$ cat src/rtl/sampler_pkg.sv
// sampler_pkg
// Constants and the compactor state type shared by the rejection-sampler
// back end. The lane count, coefficient width, staging depth and polynomial
// length live here so the compactor and its lane helper agree on them.
//
// Also defined here:
//   - derived counter widths;
//   - cmp_state_t, the compactor FSM state enum.

package sampler_pkg;

    localparam int LANES     = 4;
    localparam int CAND_BITS = 12;
    localparam int N_COEFF   = 256;
    localparam int BUF_DEPTH = 8;

    // Ingest counter must hold N_COEFF itself (it saturates there).
    localparam int ING_W  = $clog2(N_COEFF + 1);
    // Occupancy must hold BUF_DEPTH itself.
    localparam int CNT_W  = $clog2(BUF_DEPTH + 1);
    // Per-beat lane count, 0..LANES.
    localparam int LCNT_W = $clog2(LANES + 1);
    // Offset of a lane inside one beat, 0..LANES-1.
    localparam int OFF_W  = $clog2(LANES);
    localparam int IDX_W  = $clog2(N_COEFF);

    typedef enum logic [1:0] {
        ST_IDLE  = 2'd0,
        ST_FILL  = 2'd1,
        ST_DRAIN = 2'd2,
        ST_DONE  = 2'd3
    } cmp_state_t;

endpackage

$ cat src/rtl/lane_compact.sv
// lane_compact
// Combinational prefix popcount over the accept mask. For every accepted
// lane it gives the offset at which that lane lands in the dense stream,
// and it drops trailing accepted lanes once the polynomial quota is
// reached.
//
// Ports:
//   i_acc        in   LANES    accept mask, bit i qualifies lane i
//   i_ingested   in   ING_W    coefficients already taken this polynomial
//   o_take       out  LANES    lanes that are actually written
//   o_offset     out  LANES*OFF_W  lane i target offset at [i*OFF_W +: OFF_W]
//   o_taken_cnt  out  LCNT_W   number of lanes written (after the cap)

module lane_compact
    import sampler_pkg::*;
(
    input  logic [LANES-1:0]       i_acc,
    input  logic [ING_W-1:0]       i_ingested,
    output logic [LANES-1:0]       o_take,
    output logic [LANES*OFF_W-1:0] o_offset,
    output logic [LCNT_W-1:0]      o_taken_cnt
);

    logic [ING_W-1:0]  w_remaining;
    logic [LCNT_W-1:0] w_run;

    assign w_remaining = ING_W'(N_COEFF) - i_ingested;

    // Truncation only ever removes the tail of the accepted set, so the
    // running count of taken lanes is also the offset of each taken lane.
    always_comb begin
        o_take   = '0;
        o_offset = '0;
        w_run    = '0;
        for (int i = 0; i < LANES; i++) begin
            o_offset[i*OFF_W +: OFF_W] = w_run[OFF_W-1:0];
            if (i_acc[i] && (ING_W'(w_run) < w_remaining)) begin
                o_take[i] = 1'b1;
                w_run     = w_run + LCNT_W'(1);
            end
        end
        o_taken_cnt = w_run;
    end

endmodule

$ cat src/rtl/sample_compactor.sv
// sample_compactor
// Packs the accepted lanes of each sampler beat into a dense, in-order
// coefficient stream. It counts exactly N_COEFF coefficients per
// polynomial, discards surplus accepted lanes, and flags the last one.
// The output side is AXI-stream style with backpressure.
//
// Optional feature: define SAMPLE_COMPACTOR_STATS_EN to add the
// stat_rejected / stat_dropped counters and their ports.
//
// Ports:
//   clk            in   1     clock
//   rst            in   1     synchronous active-high reset
//   start          in   1     begin a polynomial (honoured in IDLE/DONE)
//   in_valid       in   1     input beat valid
//   in_acc         in   LANES accept mask
//   in_data        in   LANES*CAND_BITS  lane i at [i*CAND_BITS +: CAND_BITS]
//   in_ready       out  1     a full beat fits in the buffer
//   out_tdata      out  CAND_BITS  head coefficient
//   out_tvalid     out  1     buffer not empty
//   out_tready     in   1     consumer ready
//   out_tlast      out  1     current coefficient is index N_COEFF-1
//   out_idx        out  IDX_W index of out_tdata
//   done           out  1     pulse after the last handshake
//   stat_rejected  out  16    (stats build) cleared lanes in taken beats
//   stat_dropped   out  8     (stats build) accepted lanes lost to the cap
//
// state    | meaning
// ---------+--------------------------------------------------
// IDLE     | after reset, nothing accepted
// FILL     | ingesting beats until N_COEFF coefficients taken
// DRAIN    | quota reached, emptying the buffer
// DONE     | last coefficient handed off, waiting for start

module sample_compactor
    import sampler_pkg::*;
(
    input  logic                       clk,
    input  logic                       rst,
    input  logic                       start,
    input  logic                       in_valid,
    input  logic [LANES-1:0]           in_acc,
    input  logic [LANES*CAND_BITS-1:0] in_data,
    output logic                       in_ready,
    output logic [CAND_BITS-1:0]       out_tdata,
    output logic                       out_tvalid,
    input  logic                       out_tready,
    output logic                       out_tlast,
    output logic [IDX_W-1:0]           out_idx,
    output logic                       done
`ifdef SAMPLE_COMPACTOR_STATS_EN
    ,
    output logic [15:0]                stat_rejected,
    output logic [7:0]                 stat_dropped
`endif
);

    cmp_state_t           r_state;
    cmp_state_t           w_state_next;
    logic [CNT_W-1:0]     r_count;
    logic [CNT_W-1:0]     w_count_next;
    logic [ING_W-1:0]     r_ingested;
    logic [ING_W-1:0]     w_ing_sum;
    logic [IDX_W-1:0]     r_out_idx;
    logic                 r_done;
    logic [CAND_BITS-1:0] r_buf      [BUF_DEPTH];
    logic [CAND_BITS-1:0] w_buf_next [BUF_DEPTH];

    logic                 w_take;
    logic                 w_pop;
    logic                 w_last_hs;
    logic                 w_start_ok;
    logic [CNT_W-1:0]     w_wr_base;

    logic [LANES-1:0]       w_lane_take;
    logic [LANES*OFF_W-1:0] w_lane_off;
    logic [LCNT_W-1:0]      w_taken_cnt;

    lane_compact u_lane_compact (
        .i_acc       (in_acc),
        .i_ingested  (r_ingested),
        .o_take      (w_lane_take),
        .o_offset    (w_lane_off),
        .o_taken_cnt (w_taken_cnt)
    );

    // Registered occupancy only: a pop in the same cycle does not open room.
    assign in_ready   = (r_state == ST_FILL) &&
                        (({1'b0, r_count} + (CNT_W+1)'(LANES)) <= (CNT_W+1)'(BUF_DEPTH));
    assign out_tvalid = (r_count != '0);
    assign out_tdata  = r_buf[0];
    assign out_idx    = r_out_idx;
    assign out_tlast  = out_tvalid && (r_out_idx == IDX_W'(N_COEFF - 1));
    assign done       = r_done;

    assign w_take     = in_valid && in_ready;
    assign w_pop      = out_tvalid && out_tready;
    assign w_last_hs  = w_pop && out_tlast;
    assign w_start_ok = start && ((r_state == ST_IDLE) || (r_state == ST_DONE));
    assign w_wr_base  = r_count - CNT_W'(w_pop);
    assign w_ing_sum  = r_ingested + ING_W'(w_taken_cnt);

    assign w_count_next = r_count
                        + (w_take ? CNT_W'(w_taken_cnt) : CNT_W'(0))
                        - CNT_W'(w_pop);

    // Shift on pop first, then land new lanes just behind the surviving
    // entries so a simultaneous push and pop stays in order.
    always_comb begin
        for (int j = 0; j < BUF_DEPTH; j++) begin
            w_buf_next[j] = r_buf[j];
        end
        if (w_pop) begin
            for (int j = 0; j < BUF_DEPTH - 1; j++) begin
                w_buf_next[j] = r_buf[j+1];
            end
            w_buf_next[BUF_DEPTH-1] = '0;
        end
        if (w_take) begin
            for (int j = 0; j < BUF_DEPTH; j++) begin
                for (int i = 0; i < LANES; i++) begin
                    if (w_lane_take[i] &&
                        ((w_wr_base + CNT_W'(w_lane_off[i*OFF_W +: OFF_W])) == CNT_W'(j))) begin
                        w_buf_next[j] = in_data[i*CAND_BITS +: CAND_BITS];
                    end
                end
            end
        end
    end

    always_comb begin
        w_state_next = r_state;
        case (r_state)
            ST_IDLE:  if (w_start_ok) w_state_next = ST_FILL;
            ST_FILL:  if (w_take && (w_ing_sum == ING_W'(N_COEFF))) w_state_next = ST_DRAIN;
            ST_DRAIN: if (w_last_hs) w_state_next = ST_DONE;
            ST_DONE:  if (w_start_ok) w_state_next = ST_FILL;
            default:  w_state_next = ST_IDLE;
        endcase
    end

    always_ff @(posedge clk) begin
        if (rst) begin
            r_state    <= ST_IDLE;
            r_count    <= '0;
            r_ingested <= '0;
            r_out_idx  <= '0;
            r_done     <= 1'b0;
            for (int j = 0; j < BUF_DEPTH; j++) begin
                r_buf[j] <= '0;
            end
        end else begin
            r_state <= w_state_next;
            r_count <= w_count_next;
            r_done  <= w_last_hs;
            for (int j = 0; j < BUF_DEPTH; j++) begin
                r_buf[j] <= w_buf_next[j];
            end
            if (w_start_ok) begin
                r_ingested <= '0;
            end else if (w_take) begin
                r_ingested <= w_ing_sum;
            end
            if (w_start_ok) begin
                r_out_idx <= '0;
            end else if (w_pop) begin
                r_out_idx <= r_out_idx + IDX_W'(1);
            end
        end
    end

`ifdef SAMPLE_COMPACTOR_STATS_EN
    logic [15:0]       r_stat_rej;
    logic [7:0]        r_stat_drop;
    logic [LCNT_W-1:0] w_acc_cnt;
    logic [16:0]       w_rej_sum;
    logic [8:0]        w_drop_sum;

    assign w_acc_cnt  = LCNT_W'($countones(in_acc));
    assign w_rej_sum  = {1'b0, r_stat_rej}  + 17'(LCNT_W'(LANES) - w_acc_cnt);
    assign w_drop_sum = {1'b0, r_stat_drop} + 9'(w_acc_cnt - w_taken_cnt);

    always_ff @(posedge clk) begin
        if (rst || w_start_ok) begin
            r_stat_rej  <= '0;
            r_stat_drop <= '0;
        end else if (w_take) begin
            r_stat_rej  <= w_rej_sum[16]  ? 16'hFFFF : w_rej_sum[15:0];
            r_stat_drop <= w_drop_sum[8]  ? 8'hFF    : w_drop_sum[7:0];
        end
    end

    assign stat_rejected = r_stat_rej;
    assign stat_dropped  = r_stat_drop;
`endif

endmodule

$ cat config.mk
export PLATFORM = asap7
export DESIGN_NAME = sample_compactor
export DESIGN_NICKNAME = d
export VERILOG_FILES = /design/src/rtl/sampler_pkg.sv /design/src/rtl/lane_compact.sv /design/src/rtl/sample_compactor.sv
export SDC_FILE = /design/constraint.sdc
export NUM_CORES = 1
export LEC_CHECK = 0
export BUFFER_PORTS_ARGS = -buffer_cell BUFx3_ASAP7_75t_R
export CORE_ASPECT_RATIO = 1.75
export CORE_MARGIN = 1.2
export CORE_UTILIZATION = 50
export CORNER = BC
export CTS_CLUSTER_SIZE = 25
export DETAILED_ROUTE_END_ITERATION = 7
export PLACE_DENSITY = 0.72
export SYNTH_ARGS = -nofsm -noshare
export SYNTH_HDL_FRONTEND = slang
export SYNTH_HIERARCHICAL = 1
export SYNTH_MINIMUM_KEEP_SIZE = 0
export SYNTH_SLANG_ARGS = --single-unit
export TNS_END_PERCENT = 10
$ cat constraint.sdc
# times in ps, capacitances in fF
create_clock -name clk -period 450 [get_ports clk]
set_input_delay 112.5 -clock clk [delete_from_list [all_inputs] [get_ports clk]]
set_output_delay 112.5 -clock clk [all_outputs]
set_load 0.5 [all_outputs]
After elaboration in Yosys (flattened, before gate mapping)
Memories as Yosys holds them, arrays and structs flattened.
Index checks and enable logic that the tools add are counted.

operators by class
  add/sub/neg operators = 13
  $lt $le $gt $ge = 5
  eq/ne operators = 36
  multiplexer cells = 58
  bitwise operators = 8
  reductions and logical operators = 53

operator list
  operator             number
  $mux 12              40
  $mux 96              2
  $eq 4x3->1 const B   16
  $logic_and 1x1->1    43
  $eq 4x2->1 const B   8
  $lt 3x9->1           2
  $eq 4x1->1 const B   4
  $logic_not 4->1      4
  $add 4x2->4          3
  $mux 3               4
  $add 9x3->9          1
  $eq 9x9->1 const B   1
  $lt 1x9->1           1
  $lt 1x9->1 const A   1
  $sub 9x9->9 const A  1
  $add 8x1->8 const B  1
  $eq 8x8->1 const B   1
  $mux 1               8
  $or 1x1->1           8
  $sub 4x1->4          2
  $add 3x1->3 const B  2
  $mux 2               3
  $pmux 2 s3           1
  $add 4x3->5 const B  1
  12 further kinds     15

word-level totals
  flip-flop bits (word level) = 24
  RAM bits = 96
  input port bits = 57
  output and inout bits = 24
  word-level logic and storage cells = 179
  memories kept = 1

memory list
  name   depth  width  rd ports  clocked after memory_dff  write ports  line                    text
  r_buf  8      12     8         0                         8            sample_compactor.sv:65  logic [CAND_BITS-1:0] r_buf [BUF_DEPTH];

Depth between registers and ports, before layout
Gate-level depths: netlist (run 1).

  word-level depth = 18
  depth in mapped cells = 20
  depth with buffers taken out = 19

By module
Netlist (run 1), hierarchy kept.

modules (own cells, without submodules)
  module            instances  cells an instance  area each (µm²)  sequential area each (µm²)
  sample_compactor  1          1523               178.809          34.992
  lane_compact      1          74                 6.984            0.000

Least setup slack after synthesis (run 1)
OpenSTA, ideal clock, no wires.

  path kind = in2reg
  start point = input port in_acc[0]
  end point = memory r_buf[6][9] (netlist: r_buf[1][33])
  library setup time = 15.0 ps
  arrival time = 452.2 ps
  data required time = 435.0 ps
  path slack = -17.2 ps
  stages on the path = 17
  path buffers = 2
  path through = AND3x1 > OR3x1 > AND3x1 > AOI22x1 > AO32x1 > OR2x2 > AND2x2 > FAx1 > INVx1 > OA211x2 > OR3x1 > AND4x1 > BUFx2 > BUFx2 > NAND2x1 > OA211x2 > OA21x2

RTL lines
  item             line                    text
  start, declared  sample_compactor.sv:41  input logic [LANES-1:0] in_acc,
  end, declared    sample_compactor.sv:65

==> flow_metrics.py, run 1 <==
metrics = {
    "floorplanning": {
        "die-area_um2": 473,
        "rows": 93,
        "die_x_um": 17.0,
        "start_util_pct": 50.9,
        "pin_count": 81,
        "core_area_um2": 365,
        "die_y_um": 27.9,
    },
    "critical_path": {
        "critPathMaxFanout": 14,
        "path_class": "reg2reg",
        "cp_data_required_time_ps": 499,
        "critPathArrivalTime_ps": 489,
        "ff2ff_path_depth": 17,
        "crit_path_top_delay_cell": "OR5x2",
        "startpoint_type": "register",
        "cp-end-kind": "register",
        "cpPeakStageDelay_ps": 47,
        "cpMostUsedCell": "OR2x2",
        "worstPathCellList": "INVx1 -> OR2x2 -> OR5x2 -> AND2x2 -> OA21x2 -> AO32x1 -> OR2x2 -> AND2x4 -> FAx1 -> BUFx3 -> AND3x1 -> AO21x1 -> AND4x1 -> BUFx6f -> AOI21x1 -> OA211x2 -> NOR2x1",
    },
    "timing": {
        "setup_violations": 0,
        "hold-worst-slack_ps": 48.8,
        "worst_slack_ps": 9.75,
        "fmax_mhz": 2270,
        "drv_slew": 0,
        "rsz0062_at_grt": "false",
        "fin_skew_ps": 5.79,
        "post-route-min-period_ps": 440,
        "max_slew_margin_pct": 54.9,
        "worst_pin_slew_ps": 144,
        "timing.final.crit_share_pct": 97.8,
        "hold_viol": 0,
    },
    "route": {
        "wl_per_cell_um": 3.39,
        "vias": 17400,
        "first_iter_violations": 674,
        "drtPass1Iterations": 5,
        "vias_per_cell": 9.64,
        "ant_nets": 0,
        "route.m4.wl_um": 781,
        "m2_length_um": 1400,
        "wirelength_um": 6100,
        "drc_errors": 0,
        "wl_m3_um": 3120,
    },
    "global_routing": {
        "grt_busiest_layer": "M3",
        "grtUsagem2_pct": 25.5,
        "grt_pass1_wl_um": 8770,
        "grtUsagem3_pct": 33.2,
        "grt_use_total_pct": 15.2,
        "grt_pass1_vias": 15800,
        "grt_util_m4_pct": 3.08,
        "grt_max_degree": 96,
        "grt_overflow": 0,
    },
    "clock_network": {
        "clk_latency_ps": 62,
        "clk_pin_slew_worst_paths_ps": 12,
        "cts_root_buffer": "BUFx8",
        "numClockSinks": 120,
        "tritoncts": "built",
        "cts_buffers": 17,
        "cts_hold_buf": 0,
        "clockBufferDepth": 2,
        "htree_levels": 4,
    },
    "logic_synthesis": {
        "ys_seq_area_share_pct": 18.8,
        "synth_top_cell_area_share_pct": 18.8,
        "async_flop_share_pct": 0,
        "netlist_area_um2": 186,
        "synth_top_cell_by_area": "DFFHQNx1",
        "ys_seq_elements": 120,
        "ys_types": 46,
        "synth_warnings": 33,
        "synth.avg_cell_area_um2": 0.116,
        "synthFlopType": "DFFHQNx1",
        "postSynthCellCount": 1597,
        "synth.area.top_cells": "DFFHQNx1, AO221x1, OA211x2, AND2x2, BUFx2",
    },
    "finish": {
        "antennaDiodeCount": 0,
        "syn_to_final_growth_pct": 8.05,
        "nets": 1670,
        "post-route-util_pct": 55.0,
        "drive_gt1_share_pct": 43.4,
    },
    "placement": {
        "gp_congestion": 0.636,
        "post-place-ws_ps": -6.95,
        "dp_hpwl_um": 4480,
        "io_buffers": 80,
    },
    "worst_hold_path": {
        "worstHoldPathType": "reg2reg",
        "whs_path_depth": 2,
    },
    "power": {
        "p_leak_nw": 135,
        "max-vdd-ir-drop_mv": 5.91,
        "p_per_area_mw_per_mm2": 21800,
    },
    "outcome": {
        "outcome": "finished clean",
    },
    "flow_run": {
        "max_cap_viol_count": 0,
    },
}
[through the flow]
| step | power [mW] | instances | setup TNS, ps | cell area (um2) |
|---|---|---|---|---|
| after floorplan | 3.33 | 1599 | -3.79 | 186 |
| after global placement | 3.62 | 1770 | -10.2 | 193 |
| after detailed placement | 3.66 | 1770 | -64.6 | 193 |
| after CTS | 4.32 | 1800 | 0 | 201 |
| after global routing | 4.47 | 1802 | 0 | 201 |
| final | 4.37 | 1802 | 0 | 201 |
[logic make-up after synthesis]
family          synth area share [%]
simple gates                    27.4
fa+ha+maj                      0.879
compound gates                  41.7
flops                           18.8
other cells                   0.0235
xor+xnor                        1.40
buf+inv                         9.75
[path summary, 6_finish.rpt]
check                               endpoint  slack, ps          start
worst max register to register  r_buf[0][24]         10  r_ingested[1]
worst min-delay path              out_idx[7]         49     out_idx[7]
worst max-delay path            r_buf[0][24]         10  r_ingested[1]
worst min register to register    out_idx[7]         49     out_idx[7]
[power breakdown]
| part | internal, mW | switching, mW |
|---|---|---|
| logic | 1.52 | 1.45 |
| registers | 0.632 | 0.0969 |
| clock network | 0.446 | 0.225 |
| total | 2.60 | 1.78 |
[sequential cells by signal, indices dropped and copies added, names as in the netlist]
name	count
r_buf	96
out_idx	8
r_ingested	9
r_count	4
done	1
r_state	2
[timing repair]
item,CTS,global route
setup buffers,0,2
gates resized for setup,0,0
endpoints found under the setup margin,0,4
[cells in the final DEF (no fill, tap or decap), types with 16 or more instances in the layout]
cell type  instances
NOR2x1            56
OA211x2          183
BUFx3            150
AO221x1          160
DFFHQNx1         120
INVx1             82
NAND2x1          111
OR4x1             16
AO21x1            43
AND3x1            57
AND4x1            36
OA21x2           106
OR3x1             76
AND2x2           157
BUFx6f            21
AOI21x1           97
BUFx16f           16
[cell usage after synthesis, drive strengths merged, types with 36 or more instances]
cell type / count
BUF: 184
OA211: 183
AO221: 160
AND2: 158
DFFHQN: 120
NAND2: 112
OA21: 106
AOI21: 97
INV: 83
OR3: 76
AND3: 60
NOR2: 57
AO21: 43
AND4: 36
[area by class of cell]
class / count / area [um2]
repair buffers: 171 / 16.2
inverters: 83 / 3.65
well taps: 186 / 5.42
tie cells: 3 / 0.131
clock buffers: 23 / 6.84
flip-flops and latches: 120 / 35.0
clock inverters: 7 / 0.642
fillers: 2000 / 164
multi-input cells: 1209 / 133
[metal layers]
metal  up-vias  part of all wire [%]
M2        8922                    23
M7           -                   1.3
M5          32                    12
M1        5976                     -
M6          24                  0.11
M3        1906                    51
M4         506                    13
[worst max-delay path: cells and delay by family, from the launching register on]
family | cells | cell delay [ps]
adders and majority gates | 1 | 26
and+or+nand+nor | 8 | 193
AOI/OAI and AO/OA | 5 | 100
DFF | 1 | 41
buffers and inverters | 3 | 61
(Power assumes the default switching activity.)
==> run 2, diff against run 1 <==
Settings changed: PLACE_DENSITY 0.72 to 0.69.
Clock period 450 ps to 460 ps, I/O delays scaled along.
==> run 2 against run 1 <==
  * Largest power group unchanged
  * Critical path depth stayed put
  * Critical endpoint is now r_buf[0][38]
  * Hold slack hardly changed
  * Clock power is 5.5% higher
==> flow_metrics.py, run 2 (same netlist as run 1, synthesis figures left out) <==
metrics = {
    "floorplanning": {
        "die-area_um2": 473,
        "die_x_um": 17.0,
        "start_util_pct": 50.9,
        "pin_count": 81,
        "core_area_um2": 365,
        "die_y_um": 27.9,
        "rows": 93,
    },
    "critical_path": {
        "rr_startpoint": "r_ingested[0]",
        "worstPathCellList": "INVx1 -> OR2x2 -> OR5x2 -> AND2x2 -> OA21x2 -> AO32x1 -> OR2x2 -> AND2x2 -> FAx1 -> BUFx3 -> AND3x1 -> AO21x1 -> AND4x1 -> BUFx6f -> AO221x1 -> AOI21x1 -> AOI211x1",
        "cpPeakStageDelay_ps": 47,
        "crit_cells": 17,
        "cp_data_required_time_ps": 506,
        "startpoint_type": "register",
        "critPathMaxFanout": 24,
        "ff2ff_path_depth": 17,
        "critPathArrivalTime_ps": 495,
        "crit_path_top_delay_cell": "OR5x2",
        "worst-path-buf-inv": 3,
        "path_class": "reg2reg",
        "cp-end-kind": "register",
        "cp-startpoint": "r_ingested[0]",
        "crit_family": "simple AND/OR/NAND/NOR gates",
    },
    "clock_network": {
        "cts_root_buffer": "BUFx8",
        "numClockSinks": 120,
        "ctsResizeCount": 0,
        "htree_levels": 4,
        "clockBufferDepth": 2,
        "cts_setup_buffers": 0,
        "cts_hold_buf": 0,
        "clk_latency_ps": 63,
        "tritoncts": "built",
        "clk_pin_slew_worst_paths_ps": 11,
        "cts_buffers": 17,
    },
    "worst_hold_path": {
        "hold_start": "out_idx[6]",
        "whs_path_depth": 2,
        "worstHoldPathType": "reg2reg",
    },
    "placement": {
        "io_buffers": 80,
        "gp_congestion": 0.645,
        "post-place-ws_ps": 0.904,
        "dp_hpwl_um": 4450,
    },
    "route": {
        "drc_errors": 0,
        "vias": 17200,
        "m2_length_um": 1500,
        "ant_nets": 0,
        "wl_per_cell_um": 3.40,
        "drtPass1Iterations": 5,
        "first_iter_violations": 693,
        "route.m4.wl_um": 706,
        "vias_per_cell": 9.59,
        "wl_m3_um": 3180,
        "wirelength_um": 6090,
    },
    "timing": {
        "worst_slack_ps": 11.7,
        "post-route-min-period_ps": 448,
        "max_slew_margin_pct": 56.6,
        "hold-worst-slack_ps": 48.8,
        "hold_viol": 0,
        "fmax_mhz": 2230,
        "rsz0062_at_grt": "false",
        "timing.final.crit_share_pct": 97.4,
        "worst_pin_slew_ps": 139,
        "fin_skew_ps": 8.50,
        "setup_violations": 0,
        "drv_slew": 0,
    },
    "global_routing": {
        "grt_use_total_pct": 15.2,
        "grt_max_degree": 61,
        "grt_overflow": 0,
        "grt_pass1_wl_um": 8760,
        "grt_pass1_vias": 15500,
    },
    "power": {
        "p_leak_nw": 133,
        "p_sw_mw": 1.74,
        "p_per_area_mw_per_mm2": 21500,
        "sw_frac_of_total_pct": 40.4,
        "p_seq_share_pct": 16.5,
        "max-vdd-ir-drop_mv": 5.50,
        "intPower_mw": 2.57,
        "p_clk_share_pct": 16.5,
        "pwr-share-comb_pct": 67.0,
    },
    "finish": {
        "largest_register_ffs": 96,
        "antennaDiodeCount": 0,
        "final_cell_mix": "OA211x2, AO221x1, AND2x2, BUFx3, DFFHQNx1",
        "regMostFlops": "r_buf",
        "nets": 1655,
        "syn_to_final_growth_pct": 7.61,
        "register_area_um2": 35.0,
        "nFillCells": 1986,
        "drive_gt1_share_pct": 42.9,
        "multiInputGateArea_um2": 133,
        "mostFrequentLayoutCell": "OA211x2",
    },
    "flow_run": {
        "max_cap_viol_count": 0,
    },
    "outcome": {
        "outcome": "finished clean",
    },
}
-- run 2: path summary, 6_finish.rpt --
check / endpoint / slack, ps
worst min register to register: out_idx[7] / 49
worst max-delay path: r_buf[0][38] / 12
worst max register to register: r_buf[0][38] / 12
worst min-delay path: out_idx[7] / 49
-- run 2: worst reg2reg max path: stages (launching register included) --
cell and delay (ps):
DFFHQNx1 43, INVx1 16, OR2x2 24, OR5x2 47
AND2x2 22, OA21x2 18, AO32x1 25, OR2x2 21
AND2x2 18, FAx1 29, BUFx3 22, AND3x1 22
AO21x1 19, AND4x1 28, BUFx6f 21, AO221x1 40
AOI21x1 8, AOI211x1 11
-- run 2: area by class of cell --
| type | count | area share [%] |
|---|---|---|
| repair buffers | 156 | 7.32 |
| inverters | 83 | 1.82 |
| clock inverters | 8 | 0.496 |
| well taps | 186 | 2.71 |
| tie cells | 3 | 0.0656 |
| multi-input cells | 1209 | 66.4 |
| flip-flops and latches | 120 | 17.5 |
| clock buffers | 24 | 3.70 |
-- run 2: power by group through the flow --
stage | combinational (mW) | clock, mW | sequential [mW]
after floorplan | 2.56 | 0 | 0.700
after global placement | 2.81 | 0 | 0.725
after detailed placement | 2.83 | 0 | 0.724
after CTS | 2.84 | 0.709 | 0.713
after global routing | 2.96 | 0.721 | 0.719
final | 2.89 | 0.709 | 0.712
-- run 2: per-layer routing --
metal	global-route usage [%]	vias up	share of wire (%)
M1	-	5946	-
M2	26.2	9019	25
M3	34.1	1741	52
M4	2.73	433	12
M5	10.1	10	11
M6	0	6	0.099
M7	0.618	-	0.46
-- run 2: stage by stage --
step	utilization, %	total power [mW]	instances	setup TNS (ps)	cell area, um2
final	54.8	4.31	1789	0	200
after CTS	54.8	4.26	1789	0	200
after detailed placement	52.5	3.56	1757	0	192
after global placement	52.5	3.53	1757	0	192
after global routing	54.8	4.40	1789	0	200
after floorplan	-	3.26	1599	-20.8	186
==> run 3, diff against run 2 <==
Settings changed: CORE_UTILIZATION 50 to 45, PLACE_DENSITY 0.69 to 0.64.
==> run 3 against run 2 <==
  * Critical path depth unchanged
  * Fmax decreased by 0.37%
  * Clock power decreased by 0.8%
==> flow_metrics.py, run 3 (same netlist as run 1, synthesis figures left out) <==
metrics = {
    "route": {
        "first_iter_violations": 739,
        "ant_nets": 0,
        "vias_per_cell": 9.58,
        "drc_errors": 0,
        "vias": 17300,
        "drtPass1Iterations": 5,
        "wirelength_um": 6300,
        "wl_per_cell_um": 3.48,
    },
    "clock_network": {
        "cts_root_buffer": "BUFx8",
        "clockBufferDepth": 2,
        "cts_setup_buffers": 0,
        "cts_hold_buf": 0,
        "clk_latency_ps": 61,
        "htree_levels": 4,
        "clk_pin_slew_worst_paths_ps": 10,
        "ctsResizeCount": 0,
        "tritoncts": "built",
        "numClockSinks": 120,
        "cts_buffers": 17,
    },
    "critical_path": {
        "cp_data_required_time_ps": 513,
        "crit_family": "simple AND/OR/NAND/NOR gates",
        "cp-end-kind": "register",
        "worstPathCellList": "INVx1 -> OR2x2 -> OR5x2 -> AND2x2 -> OA21x2 -> AO32x1 -> OR2x2 -> AND2x2 -> FAx1 -> BUFx3 -> AND3x1 -> AO21x1 -> AND4x1 -> BUFx3 -> NAND2x1 -> OA211x2 -> OA21x2",
        "critPathMaxFanout": 8,
        "worst-path-buf-inv": 3,
        "critPathArrivalTime_ps": 503,
        "path_class": "reg2reg",
        "crit_path_top_delay_cell": "OR5x2",
        "startpoint_type": "register",
        "cpPeakStageDelay_ps": 47,
    },
    "timing": {
        "timing.final.crit_share_pct": 97.8,
        "fmax_mhz": 2220,
        "setup_violations": 0,
        "fin_skew_ps": 5.49,
        "drv_slew": 0,
        "worst_pin_slew_ps": 179,
        "hold-worst-slack_ps": 46.9,
        "rsz0062_at_grt": "false",
        "hold_viol": 0,
        "post-route-min-period_ps": 450,
        "worst_slack_ps": 10.1,
        "max_slew_margin_pct": 44.1,
    },
    "floorplanning": {
        "start_util_pct": 45.9,
        "die-area_um2": 520,
        "die_x_um": 17.8,
        "core_area_um2": 404,
        "rows": 98,
        "pin_count": 81,
        "die_y_um": 29.3,
    },
    "global_routing": {
        "grt_pass1_vias": 15100,
        "grt_pass1_wl_um": 8890,
        "grt_overflow": 0,
        "grt_max_degree": 71,
        "grt_use_total_pct": 13.9,
    },
    "placement": {
        "gp_congestion": 0.632,
        "dp_hpwl_um": 4600,
        "dpl_cell_area_um2": 193,
        "post-place-ws_ps": 1.69,
        "io_buffers": 80,
    },
    "outcome": {
        "outcome": "finished clean",
    },
    "finish": {
        "mostFrequentLayoutCell": "OA211x2",
        "nets": 1665,
        "syn_to_final_growth_pct": 8.28,
        "largest_register_ffs": 96,
        "stdcell_area_um2": 201,
        "regMostFlops": "r_buf",
        "post-route-util_pct": 49.8,
        "final_cell_mix": "OA211x2, AO221x1, AND2x2, BUFx3, DFFHQNx1",
        "drive_gt1_share_pct": 43.2,
        "antennaDiodeCount": 0,
        "nFillCells": 2209,
    },
    "worst_hold_path": {
        "worstHoldPathType": "reg2reg",
    },
    "flow_run": {
        "max_cap_viol_count": 0,
    },
    "power": {
        "p_leak_nw": 135,
        "p_per_area_mw_per_mm2": 21500,
        "max-vdd-ir-drop_mv": 6.62,
    },
}
run 3: changes by cell type in the layout (fill, tap and decap cells not counted):
| cell | previous run | this run |
|---|---|---|
| BUFx3 | 139 | 146 |
| BUFx12 | 3 | 2 |
| BUFx6f | 17 | 20 |
| INVx6 | 1 | 2 |
| BUFx4f | 0 | 1 |
| INVx5 | 4 | 3 |
run 3: worst reg2reg max path, stage delays in order (launching register included):
cell and delay, ps:
DFFHQNx1 47, INVx1 19, OR2x2 24, OR5x2 48, AND2x2 23, OA21x2 18, AO32x1 24, OR2x2 21
AND2x2 19, FAx1 26, BUFx3 21, AND3x1 22, AO21x1 21, AND4x1 35, BUFx3 24, NAND2x1 9
OA211x2 27, OA21x2 14
run 3: layout make-up:
cell class,count,area [um2],area share (%)
clock inverter,8,1.01,0.500
tap,196,5.72,2.84
inverter,83,3.65,1.81
tie,3,0.131,0.0652
sequential,120,35.0,17.4
timing repair buffer,166,15.7,7.80
clock buffer,24,7.28,3.62
multi-input combinational,1209,133,66.0
run 3: power by group:
part / switching [mW] / leakage [nW] / total (mW) / internal (mW)
Sequential: 0.0922 / 19.6 / 0.710 / 0.618
Combinational: 1.43 / 107 / 2.92 / 1.49
Clock: 0.235 / 7.96 / 0.703 / 0.468
run 3: worst paths after layout:
kind / start / to / slack [ps] / depth (start not counted)
worst max register to register: r_ingested[0] / r_buf[0][19] / 10 / 17
worst min-delay path: out_idx[6] / out_idx[7] / 47 / 2
worst min register to register: out_idx[6] / out_idx[7] / 47 / 2
worst max-delay path: r_ingested[0] / r_buf[0][19] / 10 / 17
run 3: per-layer routing:
metal / wire length, um / track usage [%]
M2: 1650 / 23.6
M3: 3410 / 32.6
M4: 634 / 2.31
M5: 564 / 7.86
M6: 1 / 0
M7: 43 / 0.791
run 3: through the flow:
step / power (mW) / cells / TNS, ps
after CTS: 4.28 / 1809 / 0
after global placement: 3.56 / 1777 / 0
after detailed placement: 3.58 / 1777 / 0
after floorplan: 3.26 / 1599 / -20.8
final: 4.33 / 1809 / 0
after global routing: 4.42 / 1809 / 0
